This design was run with modified .lib files in place of the original ASAP7 PDK's. Gate delays, capacitances and power were changed (see the excerpt below), so these are not the results of the original ASAP7. The PDK's .lef, .gds and wire RC files are unchanged.

[config.mk]
export PLATFORM = asap7
export DESIGN_NAME = line_pull_scheduler
export DESIGN_NICKNAME = d
export VERILOG_FILES = /design/src/rtl/line_pull_scheduler_pkg.sv /design/src/rtl/line_pull_scheduler_scale_counter.sv /design/src/rtl/line_pull_scheduler.sv
export SDC_FILE = /design/constraint.sdc
export NUM_CORES = 1
export LEC_CHECK = 0
export ABC_CLOCK_PERIOD_IN_PS = 371
export BC_NLDM_LIB_FILES = /design/modified/asap7sc7p5t_AO_RVT_FF_nldm_211120.lib /design/modified/asap7sc7p5t_INVBUF_RVT_FF_nldm_220122.lib /design/modified/asap7sc7p5t_OA_RVT_FF_nldm_211120.lib /design/modified/asap7sc7p5t_SIMPLE_RVT_FF_nldm_211120.lib /design/modified/asap7sc7p5t_SEQ_RVT_FF_nldm_220123.lib
export BUFFER_PORTS_ARGS = -buffer_cell BUFx2_ASAP7_75t_R
export CORE_MARGIN = 1
export CORE_UTILIZATION = 50
export CORNER = BC
export CTS_BUF_LIST = BUFx4_ASAP7_75t_R BUFx8_ASAP7_75t_R
export DETAILED_ROUTE_END_ITERATION = 7
export MAX_ROUTING_LAYER = M5
export PLACE_DENSITY = 0.71
export REMOVE_ABC_BUFFERS = 1
export SLEW_MARGIN = 25
export SYNTH_ARGS = -nofsm -noshare
export SYNTH_HDL_FRONTEND = slang
export SYNTH_SLANG_ARGS = --single-unit
[constraint.sdc]
# times in ps, capacitances in fF
create_clock -name clk -period 371 [get_ports clk]
set_clock_uncertainty 15 [all_clocks]
set_input_delay 18.55 -clock clk [delete_from_list [all_inputs] [get_ports clk]]
set_output_delay 18.55 -clock clk [all_outputs]
set_load 5 [all_outputs]
[src/rtl/line_pull_scheduler_pkg.sv]
// Shared types and source-geometry defaults for the line pull scheduler.
package line_pull_scheduler_pkg;

    localparam int GBA_W = 240;
    localparam int GBA_H = 160;

    typedef enum logic [1:0] {
        IDLE,
        ARMED,
        ACTIVE,
        DONE
    } lpsState_t;

endpackage

[src/rtl/line_pull_scheduler_scale_counter.sv]
// One axis of the integer upscaler: positions steps against a window and
// yields the source index, with a pulse each time a source element is used up.
module scale_counter
    import line_pull_scheduler_pkg::*;
#(
    parameter int OFFSET = 0,
    parameter int LEN    = 1,
    parameter int SCALE  = 1,
    parameter int CNT_W  = 16,
    parameter int IDX_W  = 8
) (
    input  logic             clk,
    input  logic             rst,
    input  logic             clr,
    input  logic             step,
    output logic             inWin,
    output logic             wrap,
    output logic [IDX_W-1:0] idx,
    output logic [CNT_W-1:0] count
);

    localparam int REP_W = (SCALE > 1) ? $clog2(SCALE) : 1;
    localparam logic [CNT_W-1:0] WIN_LO  = CNT_W'(OFFSET);
    localparam logic [CNT_W-1:0] WIN_HI  = CNT_W'(OFFSET + LEN * SCALE);
    localparam logic [REP_W-1:0] REP_MAX = REP_W'(SCALE - 1);

    logic [REP_W-1:0] rep;
    logic [CNT_W-1:0] posCur;
    logic [REP_W-1:0] repCur;
    logic             winCur;
    logic             firstCur;

    // A clear coinciding with a step makes that step element 0.
    always_comb begin
        posCur   = clr ? '0 : count;
        repCur   = clr ? '0 : rep;
        winCur   = (posCur >= WIN_LO) && (posCur < WIN_HI);
        firstCur = (posCur == WIN_LO);
    end

    always_ff @(posedge clk or negedge rst) begin
        if (!rst) begin
            count <= '0;
            rep   <= '0;
            idx   <= '0;
            inWin <= 1'b0;
            wrap  <= 1'b0;
        end else if (step) begin
            count <= (&posCur) ? posCur : posCur + 1'b1;
            inWin <= winCur;
            wrap  <= winCur && !firstCur && (repCur == REP_MAX);
            if (!winCur || firstCur) begin
                rep <= '0;
                idx <= '0;
            end else if (repCur == REP_MAX) begin
                rep <= '0;
                idx <= idx + 1'b1;
            end else begin
                rep <= repCur + 1'b1;
            end
        end else if (clr) begin
            count <= '0;
            rep   <= '0;
            idx   <= '0;
            inWin <= 1'b0;
            wrap  <= 1'b0;
        end else begin
            wrap  <= 1'b0;
        end
    end

endmodule

[src/rtl/line_pull_scheduler.sv]
// Paces line-buffer pulls against the output raster and maps output pixels
// back to upscaled, centred source pixel indices; reports lock and underruns.
module line_pull_scheduler
    import line_pull_scheduler_pkg::*;
#(
    parameter int SRC_W    = GBA_W,
    parameter int SRC_H    = GBA_H,
    parameter int SCALE    = 4,
    parameter int H_OFFSET = 160,
    parameter int V_OFFSET = 40
) (
    input  logic       clk,
    input  logic       rst,
    input  logic       frameStart,
    input  logic       lineStart,
    input  logic       pxlEn,
    input  logic       newFrameIn,
    input  logic       sameLine,
    output logic       nextLine,
    output logic [7:0] curPxl,
    output logic       inWindow,
    output logic       locked,
    output logic [7:0] underrunCnt
);

    localparam int CNT_W = 16;
    localparam logic [CNT_W-1:0] V_END = CNT_W'(V_OFFSET + SRC_H * SCALE);

    lpsState_t        state;
    lpsState_t        stateNext;
    logic             newFrameSeen;
    logic             enterActive;
    logic             lockedNext;
    logic             winDone;
    logic             vStep;
    logic             vInWin;
    logic             hClr;
    logic             hStep;
    logic [CNT_W-1:0] vCount;
    logic [7:0]       unusedVIdx;
    logic [CNT_W-1:0] unusedHCount;

    function automatic logic [7:0] satInc8(input logic [7:0] v);
        return (&v) ? v : v + 8'd1;
    endfunction

    // vCount holds how many lines of this frame have started.
    assign winDone = (vCount >= V_END);

    always_comb begin
        stateNext   = state;
        enterActive = 1'b0;
        lockedNext  = locked;
        unique case (state)
            IDLE: begin
                if (newFrameIn) stateNext = ARMED;
            end
            ARMED: begin
                if (frameStart) begin
                    stateNext   = ACTIVE;
                    enterActive = 1'b1;
                    lockedNext  = 1'b1;
                end
            end
            ACTIVE: begin
                if (frameStart) begin
                    enterActive = 1'b1;
                    lockedNext  = winDone ? newFrameSeen : 1'b0;
                end else if (lineStart && (vCount == V_END)) begin
                    stateNext = DONE;
                end
            end
            DONE: begin
                if (frameStart) begin
                    stateNext   = ACTIVE;
                    enterActive = 1'b1;
                    lockedNext  = newFrameSeen;
                end
            end
            default: stateNext = IDLE;
        endcase
    end

    always_ff @(posedge clk or negedge rst) begin
        if (!rst) begin
            state        <= IDLE;
            newFrameSeen <= 1'b0;
            locked       <= 1'b0;
            underrunCnt  <= '0;
        end else begin
            state  <= stateNext;
            locked <= lockedNext;
            if (newFrameIn) begin
                newFrameSeen <= 1'b1;
            end else if (enterActive) begin
                newFrameSeen <= 1'b0;
            end
            if (nextLine && sameLine) begin
                underrunCnt <= satInc8(underrunCnt);
            end
        end
    end

    assign vStep = lineStart && ((state == ACTIVE) || enterActive);
    assign hClr  = lineStart || enterActive;
    assign hStep = pxlEn && vInWin && (state == ACTIVE) && !enterActive;

    scale_counter #(
        .OFFSET(V_OFFSET),
        .LEN   (SRC_H),
        .SCALE (SCALE),
        .CNT_W (CNT_W),
        .IDX_W (8)
    ) vAxis (
        .clk  (clk),
        .rst  (rst),
        .clr  (enterActive),
        .step (vStep),
        .inWin(vInWin),
        .wrap (nextLine),
        .idx  (unusedVIdx),
        .count(vCount)
    );

    scale_counter #(
        .OFFSET(H_OFFSET),
        .LEN   (SRC_W),
        .SCALE (SCALE),
        .CNT_W (CNT_W),
        .IDX_W (8)
    ) hAxis (
        .clk  (clk),
        .rst  (rst),
        .clr  (hClr),
        .step (hStep),
        .inWin(inWindow),
        .wrap (),
        .idx  (curPxl),
        .count(unusedHCount)
    );

endmodule

[asap7_excerpts/config.mk]
# Excerpt of asap7/config.mk
# A value set with ?= is a default, which the design's own settings replace.
export DONT_USE_CELLS          = *x1p*_ASAP7* *xp*_ASAP7*
export DONT_USE_CELLS          += SDF* ICG*
export IO_PLACER_H             ?= M4
export IO_PLACER_V             ?= M5
export MIN_ROUTING_LAYER       ?= M2
export MIN_CLK_ROUTING_LAYER   ?= M4
export MAX_ROUTING_LAYER       ?= M7
[asap7_excerpts/tech.lef]
# Excerpt of asap7/lef/asap7_tech_1x_201209.lef
LAYER M1
  TYPE ROUTING ;
  DIRECTION VERTICAL ;
  PITCH 0.036 ;
  WIDTH 0.018 ;
END M1
LAYER M2
  TYPE ROUTING ;
  DIRECTION HORIZONTAL ;
  WIDTH 0.018 ;
  PITCH 0.045 0.036 ;
END M2
LAYER M3
  TYPE ROUTING ;
  DIRECTION VERTICAL ;
  PITCH 0.036 ;
  WIDTH 0.018 ;
END M3
LAYER M4
  TYPE ROUTING ;
  DIRECTION HORIZONTAL ;
  PITCH 0.048 ;
  WIDTH 0.024 ;
END M4
LAYER M5
  TYPE ROUTING ;
  DIRECTION VERTICAL ;
  PITCH 0.048 ;
  WIDTH 0.024 ;
END M5
LAYER M6
  TYPE ROUTING ;
  DIRECTION HORIZONTAL ;
  PITCH 0.064 ;
  WIDTH 0.032 ;
END M6
LAYER M7
  TYPE ROUTING ;
  DIRECTION VERTICAL ;
  PITCH 0.064 ;
  WIDTH 0.032 ;
  TYPE ROUTING ;
  DIRECTION VERTICAL ;
END M7
# Excerpt of asap7/lef/asap7sc7p5t_28_R_1x_220121a.lef
SITE asap7sc7p5t
  CLASS CORE ;
  SIZE 0.054 BY 0.270 ;
END asap7sc7p5t
[asap7_excerpts/setRC.tcl]
# Excerpt of asap7/setRC.tcl
# Resistance in kohm and capacitance in fF, per um of wire. Final timing uses extracted values instead.
set_layer_rc -layer M2 -resistance 4.62311E-02 -capacitance 1.84542E-01
set_layer_rc -layer M3 -resistance 3.63251E-02 -capacitance 1.53955E-01
set_layer_rc -layer M4 -resistance 2.03083E-02 -capacitance 1.89434E-01
set_layer_rc -layer M5 -resistance 1.93005E-02 -capacitance 1.71593E-01
set_layer_rc -layer M6 -resistance 1.18619E-02 -capacitance 1.76146E-01
set_layer_rc -layer M7 -resistance 1.25311E-02 -capacitance 1.47030E-01
set_wire_rc -signal -resistance 3.23151E-02 -capacitance 1.73323E-01
set_wire_rc -clock -resistance 5.13971E-02 -capacitance 1.44549E-01
[asap7_excerpts/modified/cells.lib]
/* Modified .lib (not the original ASAP7 values) */
/* Excerpt of the modified library that the flow read. It holds, for a selection of cell families,
   the type with the most instances after synthesis of run 1. It also covers part of the worst setup
   path after synthesis of run 1. Delay tables are given for some arcs of that path, cut to the rows
   and columns near its slews and loads. Of an arc's conditions, only those that set its delay on
   the path are kept. Further tables are examples, with their first few index points only. All files
   have the units and conditions of the first. Everything else is left out. */
/* /design/modified/asap7sc7p5t_AO_RVT_FF_nldm_211120.lib (modified) */
library (asap7sc7p5t_AO_RVT_FF_nldm_211120) {
  delay_model : table_lookup;
  capacitive_load_unit (1,ff);
  leakage_power_unit : "1pW";
  time_unit : "1ps";
  voltage_unit : "1V";
  nom_voltage : 0.77;
  lu_table_template (delay_template_7x7_x1) {
    variable_1 : input_net_transition;
    variable_2 : total_output_net_capacitance;
  }
  power_lut_template (power_template_7x7_x1) {
    variable_1 : input_transition_time;
    variable_2 : total_output_net_capacitance;
  }
  cell (AO21x1_ASAP7_75t_R) {
    area : 0.08748;
    leakage_power () {
      value : 83.6554;
    }
    pin (Y) {
      direction : output;
      function : "(A1 * A2) + (B)";
      timing () {
        related_pin : "A2";
        timing_sense : positive_unate;
        timing_type : combinational;
        cell_rise (delay_template_7x7_x1) {
          index_1 ("5, 10, 20");
          index_2 ("2.88, 5.76");
          values ( \
            "14.0458, 19.8182", \
            "15.0835, 20.8596", \
            "16.7743, 22.5109" \
          );
        }
      }
      timing () {
        related_pin : "B";
        timing_sense : positive_unate;
        timing_type : combinational;
        when : "(!A1 * A2)";
        cell_rise (delay_template_7x7_x1) {
          index_1 ("10, 20, 40");
          index_2 ("0.72, 1.44, 2.88");
          values ( \
            "8.87385, 10.4538, 13.4015", \
            "10.465, 12.0776, 15.0547", \
            "12.5962, 14.2159, 17.1863" \
          );
        }
      }
      internal_power () {
        related_pin : "B";
        when : "(!A1 * !A2)";
        rise_power (power_template_7x7_x1) {
          index_1 ("5, 10, 20");
          index_2 ("0.72, 1.44, 2.88");
          values ( \
            "0.18809, 0.196939, 0.204613", \
            "0.179059, 0.18634, 0.194283", \
            "0.173771, 0.180371, 0.188759" \
          );
        }
      }
    }
    pin (A1) {
      direction : input;
      capacitance : 0.700609;
    }
    pin (A2) {
      direction : input;
      capacitance : 0.716615;
    }
    pin (B) {
      direction : input;
      capacitance : 0.716943;
    }
  }
}
/* /design/modified/asap7sc7p5t_INVBUF_RVT_FF_nldm_220122.lib (modified) */
library (asap7sc7p5t_INVBUF_RVT_FF_nldm_211120) {
  lu_table_template (delay_template_7x7_x1) {
    variable_1 : input_net_transition;
    variable_2 : total_output_net_capacitance;
  }
  cell (BUFx2_ASAP7_75t_R) {
    area : 0.0729;
    leakage_power () {
      value : 49.5778;
    }
    pin (Y) {
      direction : output;
      function : "A";
    }
    pin (A) {
      direction : input;
      capacitance : 0.496256;
    }
  }
  cell (BUFx3_ASAP7_75t_R) {
    area : 0.08748;
    pin (Y) {
      direction : output;
      function : "A";
      timing () {
        related_pin : "A";
        timing_sense : positive_unate;
        timing_type : combinational;
        cell_rise (delay_template_7x7_x1) {
          index_1 ("10, 20");
          index_2 ("1.44, 2.88, 5.76");
          values ( \
            "9.32074, 10.4921, 12.5417", \
            "11.2361, 12.4215, 14.48" \
          );
        }
      }
    }
    pin (A) {
      direction : input;
      capacitance : 0.596421;
    }
  }
  cell (INVx1_ASAP7_75t_R) {
    area : 0.04374;
    leakage_power () {
      value : 32.29;
    }
    pin (Y) {
      direction : output;
      function : "!A";
      timing () {
        related_pin : "A";
        timing_sense : negative_unate;
        timing_type : combinational;
        cell_rise (delay_template_7x7_x1) {
          index_1 ("5, 10");
          index_2 ("0.72, 1.44");
          values ( \
            "3.1918, 4.40543", \
            "4.1001, 5.43889" \
          );
        }
      }
    }
    pin (A) {
      direction : input;
      capacitance : 0.560647;
    }
  }
}
/* /design/modified/asap7sc7p5t_OA_RVT_FF_nldm_211120.lib (modified) */
library (asap7sc7p5t_OA_RVT_FF_nldm_211120) {
  lu_table_template (delay_template_7x7_x1) {
    variable_1 : input_net_transition;
    variable_2 : total_output_net_capacitance;
  }
  cell (OA21x2_ASAP7_75t_R) {
    area : 0.10206;
    leakage_power () {
      value : 80.5072;
    }
    pin (Y) {
      direction : output;
      function : "(A1 * B) + (A2 * B)";
      timing () {
        related_pin : "A1";
        timing_sense : positive_unate;
        timing_type : combinational;
        cell_rise (delay_template_7x7_x1) {
          index_1 ("5, 10, 20");
          index_2 ("1.44, 2.88, 5.76");
          values ( \
            "11.0461, 12.8333, 15.8947", \
            "12.0782, 13.8659, 16.9249", \
            "14.0571, 15.8264, 18.8791" \
          );
        }
      }
    }
    pin (A1) {
      direction : input;
      capacitance : 0.636908;
    }
    pin (A2) {
      direction : input;
      capacitance : 0.667945;
    }
    pin (B) {
      direction : input;
      capacitance : 0.655411;
    }
  }
}
/* /design/modified/asap7sc7p5t_SIMPLE_RVT_FF_nldm_211120.lib (modified) */
library (asap7sc7p5t_SIMPLE_RVT_FF_nldm_250407) {
  lu_table_template (delay_template_7x7) {
    variable_1 : input_net_transition;
    variable_2 : total_output_net_capacitance;
  }
  power_lut_template (power_template_7x7) {
    variable_1 : input_transition_time;
    variable_2 : total_output_net_capacitance;
  }
  cell (AND4x1_ASAP7_75t_R) {
    area : 0.10206;
    cell_leakage_power : 54.1556;
    leakage_power () {
      value : 54.1556;
    }
    pin (Y) {
      direction : output;
      function : "(A * B * C * D)";
    }
    pin (A) {
      direction : input;
      capacitance : 0.51292;
    }
    pin (B) {
      direction : input;
      capacitance : 0.47881;
    }
    pin (C) {
      direction : input;
      capacitance : 0.477447;
    }
    pin (D) {
      direction : input;
      capacitance : 0.491444;
    }
  }
  cell (AND5x1_ASAP7_75t_R) {
    area : 0.11664;
    pin (Y) {
      direction : output;
      function : "(A * B * C * D * E)";
      timing () {
        related_pin : "D";
        timing_sense : positive_unate;
        timing_type : combinational;
        cell_rise (delay_template_7x7) {
          index_1 ("5, 10");
          index_2 ("5.76, 11.52");
          values ( \
            "21.8884, 30.0064", \
            "22.2782, 30.4041" \
          );
        }
      }
    }
    pin (A) {
      direction : input;
      capacitance : 0.441309;
    }
    pin (B) {
      direction : input;
      capacitance : 0.40641;
    }
    pin (C) {
      direction : input;
      capacitance : 0.405308;
    }
    pin (D) {
      direction : input;
      capacitance : 0.405057;
    }
    pin (E) {
      direction : input;
      capacitance : 0.437116;
    }
  }
  cell (NAND2x1_ASAP7_75t_R) {
    area : 0.08748;
    cell_leakage_power : 64.9903;
    leakage_power () {
      value : 64.9903;
    }
    pin (Y) {
      direction : output;
      function : "(!A) + (!B)";
    }
    pin (A) {
      direction : input;
      capacitance : 1.03582;
    }
    pin (B) {
      direction : input;
      capacitance : 1.03733;
    }
  }
  cell (NAND2x2_ASAP7_75t_R) {
    area : 0.1458;
    pin (Y) {
      direction : output;
      function : "(!A) + (!B)";
      timing () {
        related_pin : "B";
        timing_sense : negative_unate;
        timing_type : combinational;
        cell_rise (delay_template_7x7) {
          index_1 ("20, 40");
          index_2 ("5.76, 11.52, 23.04");
          values ( \
            "9.40572, 13.6242, 21.9319", \
            "12.3921, 17.3364, 25.6845" \
          );
        }
      }
    }
    pin (A) {
      direction : input;
      capacitance : 2.01513;
    }
    pin (B) {
      direction : input;
      capacitance : 2.13289;
    }
  }
  cell (NOR2x1_ASAP7_75t_R) {
    area : 0.08748;
    cell_leakage_power : 42.2031;
    leakage_power () {
      value : 42.2031;
    }
    pin (Y) {
      direction : output;
      function : "(!A * !B)";
      timing () {
        related_pin : "A";
        timing_sense : negative_unate;
        timing_type : combinational;
        cell_rise (delay_template_7x7) {
          index_1 ("5, 10");
          index_2 ("0.72, 1.44, 2.88");
          values ( \
            "3.5695, 4.56331, 6.50707", \
            "4.21066, 5.23619, 7.18968" \
          );
        }
      }
    }
    pin (A) {
      direction : input;
      capacitance : 1.02407;
    }
    pin (B) {
      direction : input;
      capacitance : 1.03794;
    }
  }
  cell (OR2x2_ASAP7_75t_R) {
    area : 0.08748;
    pin (Y) {
      direction : output;
      function : "(A) + (B)";
      timing () {
        related_pin : "B";
        timing_sense : positive_unate;
        timing_type : combinational;
        cell_rise (delay_template_7x7) {
          index_1 ("5, 10, 20");
          index_2 ("1.44, 2.88, 5.76");
          values ( \
            "9.33101, 10.9526, 13.8095", \
            "10.3797, 11.9981, 14.8585", \
            "12.2953, 13.9119, 16.7738" \
          );
        }
      }
    }
    pin (A) {
      direction : input;
      capacitance : 0.505225;
    }
    pin (B) {
      direction : input;
      capacitance : 0.503397;
    }
  }
  cell (OR3x1_ASAP7_75t_R) {
    area : 0.08748;
    cell_leakage_power : 49.5086;
    leakage_power () {
      value : 49.5086;
    }
    pin (Y) {
      direction : output;
      function : "(A) + (B) + (C)";
    }
    pin (A) {
      direction : input;
      capacitance : 0.575252;
    }
    pin (B) {
      direction : input;
      capacitance : 0.539605;
    }
    pin (C) {
      direction : input;
      capacitance : 0.568716;
    }
  }
  cell (TIEHIx1_ASAP7_75t_R) {
    area : 0.04374;
    cell_leakage_power : 0.622689;
    leakage_power () {
      value : 0.622689;
    }
    pin (H) {
      direction : output;
      function : "1";
    }
  }
  cell (XNOR2x2_ASAP7_75t_R) {
    area : 0.16038;
    cell_leakage_power : 132.754;
    leakage_power () {
      value : 132.754;
    }
    pin (Y) {
      direction : output;
      function : "(A * B) + (!A * !B)";
      timing () {
        related_pin : "A";
        timing_sense : non_unate;
        timing_type : combinational;
        cell_rise (delay_template_7x7) {
          index_1 ("5, 10, 20");
          index_2 ("1.44, 2.88, 5.76");
          values ( \
            "10.7824, 11.9614, 14.0782", \
            "11.3832, 12.565, 14.6797", \
            "12.4347, 13.6151, 15.7352" \
          );
        }
      }
      internal_power () {
        related_pin : "B";
        rise_power (power_template_7x7) {
          index_1 ("5, 10, 20");
          index_2 ("1.44, 2.88");
          values ( \
            "1.88345, 1.91318", \
            "1.86546, 1.8934", \
            "1.85455, 1.88306" \
          );
        }
      }
    }
    pin (A) {
      direction : input;
      capacitance : 1.04977;
    }
    pin (B) {
      direction : input;
      capacitance : 0.98391;
    }
  }
}
/* /design/modified/asap7sc7p5t_SEQ_RVT_FF_nldm_220123.lib (modified) */
library (asap7sc7p5t_SEQ_RVT_FF_nldm_220123) {
  lu_table_template (delay_template_7x7) {
    variable_1 : input_net_transition;
    variable_2 : total_output_net_capacitance;
  }
  power_lut_template (passive_power_template_7x1) {
    variable_1 : input_transition_time;
  }
  cell (DFFASRHQNx1_ASAP7_75t_R) {
    area : 0.37908;
    leakage_power () {
      value : 112.496;
    }
    pin (QN) {
      direction : output;
      function : "IQN";
      timing () {
        related_pin : "CLK";
        timing_sense : non_unate;
        timing_type : rising_edge;
        cell_fall (delay_template_7x7) {
          index_1 ("5, 10, 20");
          index_2 ("2.88, 5.76, 11.52");
          values ( \
            "31.7945, 38.3451, 48.9095", \
            "32.8403, 39.3889, 49.9529", \
            "34.7474, 41.2964, 51.8585" \
          );
        }
      }
    }
    pin (CLK) {
      direction : input;
      capacitance : 0.447805;
      internal_power () {
        when : "(!D * !RESETN * !SETN * !QN)";
        rise_power (passive_power_template_7x1) {
          index_1 ("5, 10");
          values ( \
            "0.592065, 0.583498" \
          );
        }
      }
    }
    pin (D) {
      direction : input;
      capacitance : 0.554852;
    }
    pin (RESETN) {
      direction : input;
      capacitance : 0.714589;
    }
    pin (SETN) {
      direction : input;
      capacitance : 1.03637;
    }
    ff (IQN,IQNN) {
      clear : "!SETN";
      clocked_on : "CLK";
      next_state : "!D";
      preset : "!RESETN";
    }
  }
}
# results with the modified .lib
Word level (Yosys, flattened, before mapping)
Cells that the tools add are included.

$add $sub $neg: 6. $lt $le $gt $ge: 5. Equality and inequality tests: 16. Multiplexer cells: 36. Bitwise gates (word level): 1. Reduce and logical (&&, ||, !) cells: 32.

Operators with widths (number): two-way mux 16 bit (6); adder 16 x 1 -> 16 bit, second input constant (2); two-way mux 8 bit (4); AND reduction 16 bit (2); two-way mux 2 bit (12); adder 8 x 1 -> 8 bit, second input constant (2); == test 16 x 10 -> 1 bit, second input constant (1); == test 16 x 6 -> 1 bit, second input constant (1); == test 16 x 8 -> 1 bit, second input constant (1); greater-or-equal comparator 16 x 10 -> 1 bit, second input constant (1); greater-or-equal comparator 16 x 6 -> 1 bit, second input constant (1); greater-or-equal comparator 16 x 8 -> 1 bit, second input constant (1); < comparator 16 x 10 -> 1 bit, second input constant (1); < comparator 16 x 11 -> 1 bit, second input constant (1); two-way mux 1 bit (12); != test 2 bit, second input constant (6); logical AND 1 bit (10); == test 2 bit, second input constant (4); AND reduction 4 bit (2); AND reduction 8 bit (1); one-hot mux 2 bit (3 select lines) (1); nonzero test 2 bit (3); adder 2 x 1 -> 2 bit, second input constant (2); logical NOT 1 bit (4); 11 further kinds (15).

Bits in registers: 59. Input port bits: 7. Logic and storage cells: 108.

Depth between registers and ports, before layout
Gate-level depths: netlist of run 1.

Depth after elaboration: 11. Gate-level depth with buffers: 8. Depth with buffers taken out: 6.

Modules after synthesis
From an unflattened synthesis of run 1, not the netlist that was laid out.

Cell total of the unflattened synthesis: 477. Area, all modules: 64.662 um^2.

Modules (own cells, without submodules): scale_counter (vAxis) (instances 1, cells an instance 199, area each 27.265 um^2, sequential area each 10.614 um^2); scale_counter (hAxis) (instances 1, cells an instance 191, area each 26.550 um^2, sequential area each 10.614 um^2); line_pull_scheduler (instances 1, cells an instance 87, area each 10.848 um^2, sequential area each 4.549 um^2).

Worst setup path after synthesis of run 1
No wires, ideal clock.

Kind: reg2reg. Start point: reg state[0]. End point: reg hAxis.idx[2]. Data arrival time: 132.0 ps. Data required time: 346.2 ps. Setup slack: 214.2 ps. Cell stages (with the launch flop): 8. Period minus slack after synthesis: 156.8 ps. Cells stage by stage: DFFASRHQNx1 > NAND2x2 > AO21x1 > AO21x1 > AND4x1 > BUFx3 > AND5x1 > OR2x2.

Longest elaborated chain between the ends: 11.

RTL lines: start: declaration (line line_pull_scheduler.sv:29) `lpsState_t state;`; start signal: assignment (line line_pull_scheduler.sv:91) `state <= stateNext;`; == test 2 bit, or another cell as far along (line line_pull_scheduler.sv:54, line_pull_scheduler.sv:106); OR reduction 3 bit (no source line); two-way mux 1 bit; logical OR 1 bit (line line_pull_scheduler.sv:105) `assign hClr = lineStart || enterActive;`; two-way mux 16 bit; greater-or-equal comparator 16 x 8 -> 1 bit or < comparator 16 x 11 -> 1 bit (tied branches) (line line_pull_scheduler_scale_counter.sv:37) `winCur = (posCur >= WIN_LO) && (posCur < WIN_HI);`; logical AND 1 bit (line line_pull_scheduler_scale_counter.sv:37); logical NOT 1 bit (line line_pull_scheduler_scale_counter.sv:52) `if (!winCur || firstCur) begin`; logical OR 1 bit (line line_pull_scheduler_scale_counter.sv:52); != test 3 bit (no source line) or two-way mux 8 bit (tied branches); AND reduction 2 bit (no source line) or two-way mux 8 bit (tied branches); end signal: assignment (line line_pull_scheduler_scale_counter.sv:57) `idx <= idx + 1'b1;`; end: declaration (line line_pull_scheduler_scale_counter.sv:18) `output logic [IDX_W-1:0] idx,`.

Several ways; a longest one is shown, not always the timed one. A chain may end at the register's enable or synchronous reset.

Worst setup path after layout of run 1
Start point: reg state[0]. End point: reg hAxis.idx[3].

The elaborated chain is that of the path after synthesis.

Cells and area after synthesis of run 1, for the excerpt's cell types
Instances and area: DFFASRHQNx1 (number 59, area of all instances 22.366 um^2); INVx1 (number 49, area of all instances 2.143 um^2); AO21x1 (number 31, area of all instances 2.712 um^2); XNOR2x2 (number 23, area of all instances 3.689 um^2); OR3x1 (number 21, area of all instances 1.837 um^2); AND4x1 (number 20, area of all instances 2.041 um^2); NOR2x1 (number 18, area of all instances 1.575 um^2); OA21x2 (number 14, area of all instances 1.429 um^2); AND5x1 (number 11, area of all instances 1.283 um^2); BUFx2 (number 11, area of all instances 0.802 um^2); NAND2x1 (number 10, area of all instances 0.875 um^2); OR2x2 (number 9, area of all instances 0.787 um^2); BUFx3 (number 3, area of all instances 0.262 um^2); NAND2x2 (number 1, area of all instances 0.146 um^2); TIEHIx1 (number 1, area of all instances 0.044 um^2); other types (21) (number 98, area of all instances 11.037 um^2); total (number 379, area of all instances 53.027 um^2).

Cell delays on the worst setup path before layout of run 1
No wires, ideal clock.

Kind: reg2reg. Launch clock arrival: 0.0 ps.

Arc by arc: DFFASRHQNx1 (arc CLK->QN, edges rise->fall, slew at the input 0.0 ps, fanout 5, load 4.81 fF, cell delay 35.1 ps); NAND2x2 (arc B->Y, edges fall->rise, slew at the input 24.5 ps, fanout 7, load 6.00 fF, cell delay 10.3 ps); AO21x1 (arc A2->Y, edges rise->rise, slew at the input 13.9 ps, fanout 8, load 4.73 fF, cell delay 19.4 ps); AO21x1 (arc B->Y, edges rise->rise, slew at the input 23.1 ps, fanout 5, load 2.23 fF, cell delay 14.0 ps); AND4x1 (arc B->Y, edges rise->rise, slew at the input 12.3 ps, fanout 7, load 4.08 fF, cell delay 16.8 ps); BUFx3 (arc A->Y, edges rise->rise, slew at the input 15.2 ps, fanout 10, load 4.98 fF, cell delay 13.0 ps); AND5x1 (arc D->Y, edges rise->rise, slew at the input 9.4 ps, fanout 1, load 0.50 fF, cell delay 14.8 ps); OR2x2 (arc B->Y, edges rise->rise, slew at the input 5.7 ps, fanout 1, load 0.55 fF, cell delay 8.5 ps).

Data arrival time: 132.0 ps. Data required time: 346.2 ps. Setup slack: 214.2 ps.

# results with the modified .lib
==> results of run 1 <==
-- cell families after synthesis --
kind of cell              Yosys count
and+or+nand+nor                   153
AOI/OAI and AO/OA                  74
buffers and inverters              66
DFF                                59
xor gates and xnor gates           26
other                               1
-- cells in the mapped netlist --
master       instances  area (um^2)
OA211x2              5       0.5832
OAI21x1              8       0.9331
INVx1               49        2.143
DFFASRHQNx1         59        22.37
NOR2x1              18        1.575
OA221x2              1       0.2333
AND4x1              20        2.041
INVx2                1      0.05832
BUFx3                3       0.2624
NOR2x2               1       0.1458
OR3x1               21        1.837
OR4x1               18        1.837
AND3x1              15        1.312
BUFx2               11       0.8019
AND5x1              11        1.283
AOI211x1             2       0.3499
OR5x1                5       0.5832
AO32x1               2       0.2333
OR3x2                1       0.1021
OR2x2                9       0.7873
AOI21x1              5       0.5832
OA22x2               2       0.2916
XNOR2x2             23        3.689
XOR2x2               3       0.4811
OA21x2              14        1.429
NAND2x1             10       0.8748
NAND2x2              1       0.1458
AO221x1              1       0.1458
NOR3x1               1       0.1604
AO211x2              2       0.4666
AO21x2               1       0.1021
AO21x1              31        2.712
AND2x2              19        1.662
TIEHIx1              1      0.04374
BUFx6f               2       0.2916
NAND3x1              3       0.4811
-- timing repair --
item / CTS / global route
hold buffers: 7 / 0
hold endpoints to repair: 9 / 0
endpoints found under the setup margin: 0 / 0
-- stage by stage --
stage          power (uW)  cells  hold slack (ps)
3_5_place_dp        369.9    520            12.49
4_1_cts             574.0    543           0.6834
2_1_floorplan       353.1    421           -7.945
6_report            573.4    543           0.3121
5_1_grt             588.0    543           0.3421
3_3_place_gp        369.0    520            11.97
-- final timing paths --
kind                                    to  cells past startpoint  slack, ps
max                           hAxis.idx[3]                      6        170
min                         vAxis.count[8]                      1        0.3
max reg2reg                   hAxis.idx[3]                      6        170
min reg2reg                hAxis.count[15]                      1         13
max in group asynchronous   hAxis.count[7]                      1        317
min in group clk                  state[1]                      2          2
-- power groups by stage --
stage	sequential, uW	clock [uW]	combinational (uW)
6_report	278	206	89.0
5_1_grt	279	216	92.9
4_1_cts	278	207	88.9
3_5_place_dp	284	0	86.3
3_3_place_gp	283	0	85.6
2_1_floorplan	282	0	70.9
-- state kept, by name, summed over array words and instances (netlist names) --
signal,count
hAxis.count,16
hAxis.idx,8
hAxis.inWin,1
hAxis.rep,2
locked,1
newFrameSeen,1
state,2
underrunCnt,8
vAxis.count,16
vAxis.inWin,1
vAxis.rep,2
vAxis.wrap,1
-- final cells by class --
type / instances / area [um^2] / area share (%)
multi-input cells: 253 / 27.06 / 44.93
flip-flops and latches: 59 / 22.37 / 37.13
tie cells: 59 / 2.581 / 4.285
repair buffers: 32 / 2.333 / 3.873
inverters: 50 / 2.202 / 3.655
well taps: 74 / 2.158 / 3.583
clock buffers: 11 / 1.196 / 1.985
clock inverters: 5 / 0.3353 / 0.5568
-- routing by layer --
metal | routed length, um | track usage (%)
M7 | 0 | -
M3 | 471 | 15.92
M4 | 77 | 1.808
M5 | 32 | 3.299
M2 | 399 | 19.99
M6 | 0 | -
-- worst reg2reg max path, stage delays in order, from the launching register on --
cell and delay (ps):
DFFASRHQNx1 38, NAND2x2 17, AO21x1 43, AO21x1 21
AND4x1 26, AO221x1 20, AO21x1 10
==> metrics.txt, run 1 <==
outcome=complete, no violations; CP arrival=207 ps; placed instance area=58.19 um^2; Netlist cell types=36; Largest stage delay, worst path=42 ps; Max FO, Critical Path=17; Switching Share=23.54%; Area growth, synth to finish=13.58%; global-route wire length before repair=1.635 mm; Setup Fix Bufs, Post-CTS=0; CTS tree=built; total gr overflow=0; CP cell instances=NAND2x2 -> AO21x1 -> AO21x1 -> AND4x1 -> AO221x1 -> AO21x1; NumNets Final=471; family with the most delay on the worst path=compound AO/OA/AOI/OAI gates; worst r2r src=state[0]; Peak VDD IR=3.221 mV; CP startpoint=state[0]; port buffer count=25; period utilization=54.13%; minimum clock period=200.8 ps; clk buf depth=2; Flop pwr share=48.5%; Post-Synthesis Cells=379; number of H-tree levels=3; Clk Latency, worst-skew pair=31 ps; slowest CP cell=AO21x1; Hold WC Path Type=input pin to async pin; Int Power=438.4 uW; wirelength, routed=980 um; XOR/XNOR share of the synthesized area=7.864%; clock network power share=35.9%; Final Instance Area=60.23 um^2; final core occ=58.76%; #FFs+latches synth=59; number of detailed-route iterations in the first pass=4; Clk pin slew, worst setup/hold paths=11 ps; Slew Limit Fails=0; most used cell, CP=AO21x1; DP Wirelength=692.4 um; post_cts resized=0; WP data required=377 ps; cts bufs inserted=9; setup ws final=170.2 ps; Initial Utilization=51.74%; mapped cell area=53.03 um^2; worst slack at placement=175.4 ps; die footprint=151.2 um^2; Ports=26; routability cong.=0.5848; Cell Pwr Density=9521 nW/um^2; Compound-Gate Fraction of Synth Area=15.20%; Fmax=4980 MHz; die height=12.30 um; register area share after synthesis=42.18%; Buf/Inv on CP=0; worst slew pin tran=130.4 ps; startpoint types=register; YS warnings=1; Rel. slew slack=59.24%; post-route ant nets=0; most frequent cells in the layout=DFFASRHQNx1 (59), TIEHIx1 (59), INVx1 (49); DRT iter0 DRCs=115; Post-Syn Area per Cell=0.1399 um^2; Remaining DRCs=0; Simple-Gate Fraction of Synth Area=27.96%; max_cap viols=0; DR WL/cell=1.805 um; final setup vio count=0; vias per cell=6.923; Crit Path Class=register to register; Antenna diodes=0; pin count of the biggest net entering global routing=60; fillers=560; Gate power share=15.5%; Setup TNS=0 ps; Fin. Hold Viols=0; total clock sinks=59; fraction of final layout cells sized beyond drive strength 1=27.93%; Net Switching=135.0 uW; vias in the first global route=3,528; Root Driver=BUFx4; DR vias=3,759; total track usage=10.87%; adder-cell share of the synthesized area=0%; Leak=0.02291 uW; FP Rows=37; Die W=12.30 um; RSZ-0062 raised after global routing=false; core area=102.5 um^2; largest family of logic cells by synthesized area=simple AND/OR/NAND/NOR gates; Crit. End Element=register
(Power assumes the default switching activity.)
==> inputs of run 2 (changes only) <==
--- a/config.mk
+++ b/config.mk
@@ -5,7 +5,8 @@
 export SDC_FILE = /design/constraint.sdc
 export NUM_CORES = 1
 export LEC_CHECK = 0
-export ABC_CLOCK_PERIOD_IN_PS = 371
+export ABC_AREA = 1
+export ABC_CLOCK_PERIOD_IN_PS = 210
 export BC_NLDM_LIB_FILES = /design/modified/asap7sc7p5t_AO_RVT_FF_nldm_211120.lib /design/modified/asap7sc7p5t_INVBUF_RVT_FF_nldm_220122.lib /design/modified/asap7sc7p5t_OA_RVT_FF_nldm_211120.lib /design/modified/asap7sc7p5t_SIMPLE_RVT_FF_nldm_211120.lib /design/modified/asap7sc7p5t_SEQ_RVT_FF_nldm_220123.lib
 export BUFFER_PORTS_ARGS = -buffer_cell BUFx2_ASAP7_75t_R
 export CORE_MARGIN = 1
@@ -14,7 +15,7 @@
 export CTS_BUF_LIST = BUFx4_ASAP7_75t_R BUFx8_ASAP7_75t_R
 export DETAILED_ROUTE_END_ITERATION = 7
 export MAX_ROUTING_LAYER = M5
-export PLACE_DENSITY = 0.71
+export PLACE_DENSITY = 0.7
 export REMOVE_ABC_BUFFERS = 1
 export SLEW_MARGIN = 25
 export SYNTH_ARGS = -nofsm -noshare
==> constraint.sdc (replaced) <==
# times in ps, capacitances in fF
create_clock -name clk -period 210 [get_ports clk]
set_clock_uncertainty 15 [all_clocks]
set_input_delay 10.5 -clock clk [delete_from_list [all_inputs] [get_ports clk]]
set_output_delay 10.5 -clock clk [all_outputs]
set_load 5 [all_outputs]
# results with the modified .lib
==> metrics.txt, run 2 <==
Leak=0.02846 uW; Initial Utilization=50.85%; outcome=finished with violations; mapped cell area=59.60 um^2; DR vias=3,787; Clk pin slew, worst setup/hold paths=11 ps; total track usage=9.750%; Die W=12.92 um; vias in the first global route=3,635; total gr overflow=0; FP Rows=40; CTS tree=built; Crit Path Class=register to register; Top Registers=hAxis.count x16, vAxis.count x16; Root Driver=BUFx4; worst slew pin tran=138.9 ps; fraction of final layout cells sized beyond drive strength 1=23.87%; Synth top area share=37.52%; CP arrival=181 ps; period utilization=83.35%; cts bufs inserted=9; Final Instance Area=68.67 um^2; Setup TNS=0 ps; CP startpoint=state[0]; max_cap viols=0; final setup vio count=0; M4 Routed Length=51 um; total clock sinks=59; vias per cell=5.983; most used cell, CP=NOR2x1; Reg2Reg Depth=11; Post-Synthesis Cells=444; core area=117.2 um^2; fillers=627; WL M2=416 um; worst r2r src=state[0]; crit path capture=hAxis.idx[2]; slowest CP cell=DFFASRHQNx1; DR WL/cell=1.518 um; violated checks=hold timing; #FFs+latches synth=59; CP cell instances=NAND2x2 -> AND2x2 -> NOR2x1 -> NAND2x1 -> NAND2x1 -> NOR3x1 -> NAND3x2 -> NOR3x2 -> NOR2x2 -> NOR2x1 -> NOR2x1; commonest non-fill, non-tap cell in the layout=NOR2x1; routability cong.=0.6157; Largest stage delay, worst path=40 ps; Fmax=5713 MHz; Clk Latency, worst-skew pair=31 ps; RSZ-0062 raised after global routing=false; pin count of the biggest net entering global routing=60; Hold WC Path Type=input pin to async pin; Cell Pwr Density=14,130 nW/um^2; Remaining DRCs=0; Fin. Hold Viols=15; YS warnings=1; post_cts resized=0; wirelength, routed=961 um; Area growth, synth to finish=15.22%; Ports=26; post-route ant nets=0; R2R Path End=hAxis.idx[2]; top-count cell post-synth=NOR2x1; placed instance area=65.65 um^2; Crit. End Element=register; Antenna diodes=0; minimum clock period=175.0 ps; die footprint=166.9 um^2; Netlist cell types=31; DRT iter0 DRCs=68; die height=12.92 um; most frequent cells after synthesis=NOR2x1 (79), INVx1 (74), DFFASRHQNx1 (59), NAND2x1 (40), AND3x1 (39); register area share after synthesis=37.52%; number of detailed-route iterations in the first pass=3; Hold Buf Count CTS=18; top cells by area, synth=DFFASRHQNx1 (38%), NOR2x1 (12%), XOR2x2 (9.4%), NAND2x1 (5.9%), AND3x1 (5.7%); number of H-tree levels=3; port buffer count=25; WP data required=216 ps; Async S/R FF share, synth=100.0%; Post-Syn Area per Cell=0.1342 um^2; DP Wirelength=730.2 um; Yosys top cell by area=DFFASRHQNx1; startpoint types=register; Slew Limit Fails=0; most frequent cells in the layout=NOR2x1 (79), INVx1 (74), DFFASRHQNx1 (59), TIEHIx1 (59), BUFx2 (43); Setup Fix Bufs, Post-CTS=0; global-route wire length before repair=1.635 mm; PnR Total Power=970.7 uW; Main synth FF type=DFFASRHQNx1; Max FO, Critical Path=13; Rel. slew slack=56.60%; WL M3=471 um; Peak VDD IR=8.286 mV; NumNets Final=555; final hold slack=-2.387 ps; worst reg2reg setup slack=35 ps; clk buf depth=2
-- run 2: through the flow --
stage / hold WS (ps) / util [%] / cells / setup WS, ps
after global routing: 2.858 / 58.58 / 633 / 26.42
after floorplan: -15.99 / - / 493 / 38.71
after global placement: 6.516 / 56.01 / 599 / 39.82
after CTS: 0.6889 / 58.58 / 633 / 34.30
after detailed placement: 6.894 / 56.01 / 599 / 36.46
final: -2.387 / 58.58 / 633 / 34.97
-- run 2: area by class of cell --
cell class / count / area [um^2] / share of cell area, %
Clock buffer: 11 / 1.268 / 1.847
Inverter: 75 / 3.295 / 4.798
Timing Repair Buffer: 44 / 3.222 / 4.692
Clock inverter: 5 / 0.4374 / 0.6369
Tie cell: 59 / 2.581 / 3.758
Multi-Input combinational cell: 300 / 33.17 / 48.30
Sequential cell: 59 / 22.37 / 32.57
Tap cell: 80 / 2.333 / 3.397
-- run 2: critical path, delay by kind of cell, from the launching register on --
kind | cells | cell delay [ps]
flops | 1 | 40
simple gates | 11 | 104
-- run 2: kinds of logic after synthesis --
family | count (synthesis) | synth area share (%)
and+or+nand+nor | 235 | 40.61
buffers and inverters | 84 | 6.751
DFF | 59 | 37.52
xor gates and xnor gates | 40 | 10.76
AOI/OAI and AO/OA | 25 | 4.281
other | 1 | 0.07339
-- run 2: how the worst min path moves through the flow --
stage,startpoint,end,slack (ps),cells after the start
after floorplan,rst,hAxis.count[0],-16,0
after detailed placement,newFrameIn,newFrameSeen,7,2
after global routing,pxlEn,hAxis.rep[1],3,5
after CTS,pxlEn,hAxis.rep[1],0.7,5
after global placement,newFrameIn,newFrameSeen,7,2
final,rst,hAxis.count[2],-2,2
-- run 2: power breakdown --
group,switching (uW),leakage (uW),internal (uW)
Combinational,58.1,0.0239,44.9
Clock,155,0.000887,240
Sequential,4.52,0.00363,468
-- run 2: per-layer routing --
metal  track usage (%)  up-vias  share of wire [%]
M1                   -     1544                  -
M2               17.56     2110                 43
M3               14.91      116                 49
M4               1.539       17                5.3
M5               2.634        0                2.2
M6                   -        0                  0
M7                   -        -                  0
==> inputs of run 3 (changes only) <==
--- a/config.mk
+++ b/config.mk
@@ -6,7 +6,7 @@
 export NUM_CORES = 1
 export LEC_CHECK = 0
 export ABC_AREA = 1
-export ABC_CLOCK_PERIOD_IN_PS = 210
+export ABC_CLOCK_PERIOD_IN_PS = 145
 export BC_NLDM_LIB_FILES = /design/modified/asap7sc7p5t_AO_RVT_FF_nldm_211120.lib /design/modified/asap7sc7p5t_INVBUF_RVT_FF_nldm_220122.lib /design/modified/asap7sc7p5t_OA_RVT_FF_nldm_211120.lib /design/modified/asap7sc7p5t_SIMPLE_RVT_FF_nldm_211120.lib /design/modified/asap7sc7p5t_SEQ_RVT_FF_nldm_220123.lib
 export BUFFER_PORTS_ARGS = -buffer_cell BUFx2_ASAP7_75t_R
 export CORE_MARGIN = 1
@@ -15,7 +15,7 @@
 export CTS_BUF_LIST = BUFx4_ASAP7_75t_R BUFx8_ASAP7_75t_R
 export DETAILED_ROUTE_END_ITERATION = 7
 export MAX_ROUTING_LAYER = M5
-export PLACE_DENSITY = 0.7
+export PLACE_DENSITY = 0.73
 export REMOVE_ABC_BUFFERS = 1
 export SLEW_MARGIN = 25
 export SYNTH_ARGS = -nofsm -noshare
==> constraint.sdc (replaced) <==
# times in ps, capacitances in fF
create_clock -name clk -period 145 [get_ports clk]
set_clock_uncertainty 15 [all_clocks]
set_input_delay 7.25 -clock clk [delete_from_list [all_inputs] [get_ports clk]]
set_output_delay 7.25 -clock clk [all_outputs]
set_load 5 [all_outputs]
# results with the modified .lib
==> metrics.txt, run 3 (same netlist as run 2, synthesis figures left out) <==
PnR Total Power=1434 uW; Rel. slew slack=79.89%; Remaining DRCs=0; violated checks=setup timing; FP Rows=40; slowest CP cell=DFFASRHQNx1; WL M3=546 um; Flop pwr share=47.6%; most frequent cells in the layout=NOR2x1 (76), INVx1 (71), DFFASRHQNx1 (59), TIEHIx1 (59), BUFx2 (50); clk buf depth=2; Net Switching=321.4 uW; number of detailed-route iterations in the first pass=3; Gate power share=12.5%; fillers=578; Final Instance Area=76.09 um^2; Setup TNS=-48.38 ps; vias per cell=5.930; global-route wire length before repair=1.752 mm; total clock sinks=59; Post-Place Cells=637; Initial Utilization=50.85%; Top Registers=hAxis.count x16, vAxis.count x16; Peak VDD IR=10.69 mV; pin count of the biggest net entering global routing=27; most used cell, CP=NAND2x2; fraction of final layout cells sized beyond drive strength 1=34.36%; wirelength, routed=1.037 mm; Die W=12.92 um; CP arrival=156 ps; Leak=0.03415 uW; number of H-tree levels=3; DR WL/cell=1.488 um; Clk pin slew, worst setup/hold paths=11 ps; vias in the first global route=3,939; Crit Path Class=register to register; WL M2=403 um; die footprint=166.9 um^2; startpoint types=register; max_cap viols=0; cts bufs inserted=9; Antenna diodes=0; fin cells=697; setup ws final=-4.979 ps; Root Driver=BUFx4; Crit. End Element=register; Max FO, Critical Path=8; outcome=finished with violations; Largest stage delay, worst path=34 ps; Reg2Reg Depth=10; CP cell instances=NAND2x2 -> NAND2x2 -> NAND2x2 -> NOR2x1 -> AND3x4 -> AND4x2 -> NAND2x2 -> NAND2x2 -> NOR2x1 -> XOR2x2; total track usage=10.50%; port buffer count=25; DR vias=4,133; Area growth, synth to finish=27.67%; period utilization=103.4%; M4 Routed Length=64 um; final setup vio count=19; die height=12.92 um; post-route ant nets=0; WP data required=151 ps; Clk Latency, worst-skew pair=31 ps; commonest non-fill, non-tap cell in the layout=NOR2x1; core area=117.2 um^2; Fin. Hold Viols=0; placed instance area=69.39 um^2; minimum clock period=150.0 ps; Switching Share=22.42%; DP Wirelength=783.1 um; worst slew pin tran=64.36 ps; Int Power=1112 uW; DRT iter0 DRCs=56; Ports=26; CTS tree=built; total gr overflow=0; Fmax=6668 MHz; routability cong.=0.6357; Slew Limit Fails=0; Hold WC Path Type=input pin to async pin; clock network power share=39.9%; RSZ-0062 raised after global routing=true; NumNets Final=619; Cell Pwr Density=18,840 nW/um^2
## run 3: cell type report
class / instances / area [um^2] / area share (%)
Clock inverter: 5 / 0.4374 / 0.5748
Tie cell: 59 / 2.581 / 3.391
Timing Repair Buffer: 108 / 9.448 / 12.42
Clock buffer: 11 / 1.268 / 1.667
Inverter: 75 / 3.383 / 4.445
Tap cell: 80 / 2.333 / 3.066
Sequential cell: 59 / 22.37 / 29.39
Multi-Input combinational cell: 300 / 34.28 / 45.05
## run 3: per-stage QoR
stage | util (%) | hold slack (ps) | setup slack [ps]
finish | 64.91 | 1.097 | -4.979
global route | 64.91 | 1.295 | -8.542
CTS | 64.12 | 1.065 | -2.637
detailed placement | 59.19 | 3.961 | -3.825
global placement | 59.19 | 4.044 | -1.899
floorplan | - | -19.24 | -26.29
## run 3: layer usage
metal | vias to the layer above | part of all wire [%] | track usage, %
M7 | - | 0 | -
M6 | 0 | 0 | -
M5 | 0 | 2.2 | 2.783
M4 | 22 | 6.2 | 1.587
M3 | 140 | 53 | 17.03
M2 | 2303 | 39 | 17.84
M1 | 1668 | - | -
## run 3: what timing repair did
item                                    in CTS  in global routing
endpoints found under the setup margin      27                 29
setup buffers                               10                  9
pin swaps                                   10                 20
gates resized for setup                     22                  2
hold buffers                                25                  0
hold endpoints to repair                   106                  0
## run 3: power groups by stage
stage               clock network [uW]  logic (uW)  registers, uW
floorplan                            0         104            697
global placement                     0         152            697
detailed placement                   0         153            697
CTS                                577         177            683
global route                       596         187            683
finish                             572         179            683
## run 3: final timing paths
| kind | start | slack, ps | end |
|---|---|---|---|
| min in group clk | sameLine | 2 | underrunCnt[0] |
| worst min register to register | locked | 12 | locked |
| max in group asynchronous | rst | 98 | vAxis.wrap |
| worst max register to register | state[1] | -5 | hAxis.count[2] |
| worst max-delay path | state[1] | -5 | hAxis.count[2] |
| worst min-delay path | rst | 1 | vAxis.count[14] |
## run 3: critical path, delay by kind of cell, from the launching register on
family / cells / cell delay [ps]
flops: 1 / 34
simple gates: 9 / 73
xor+xnor: 1 / 12
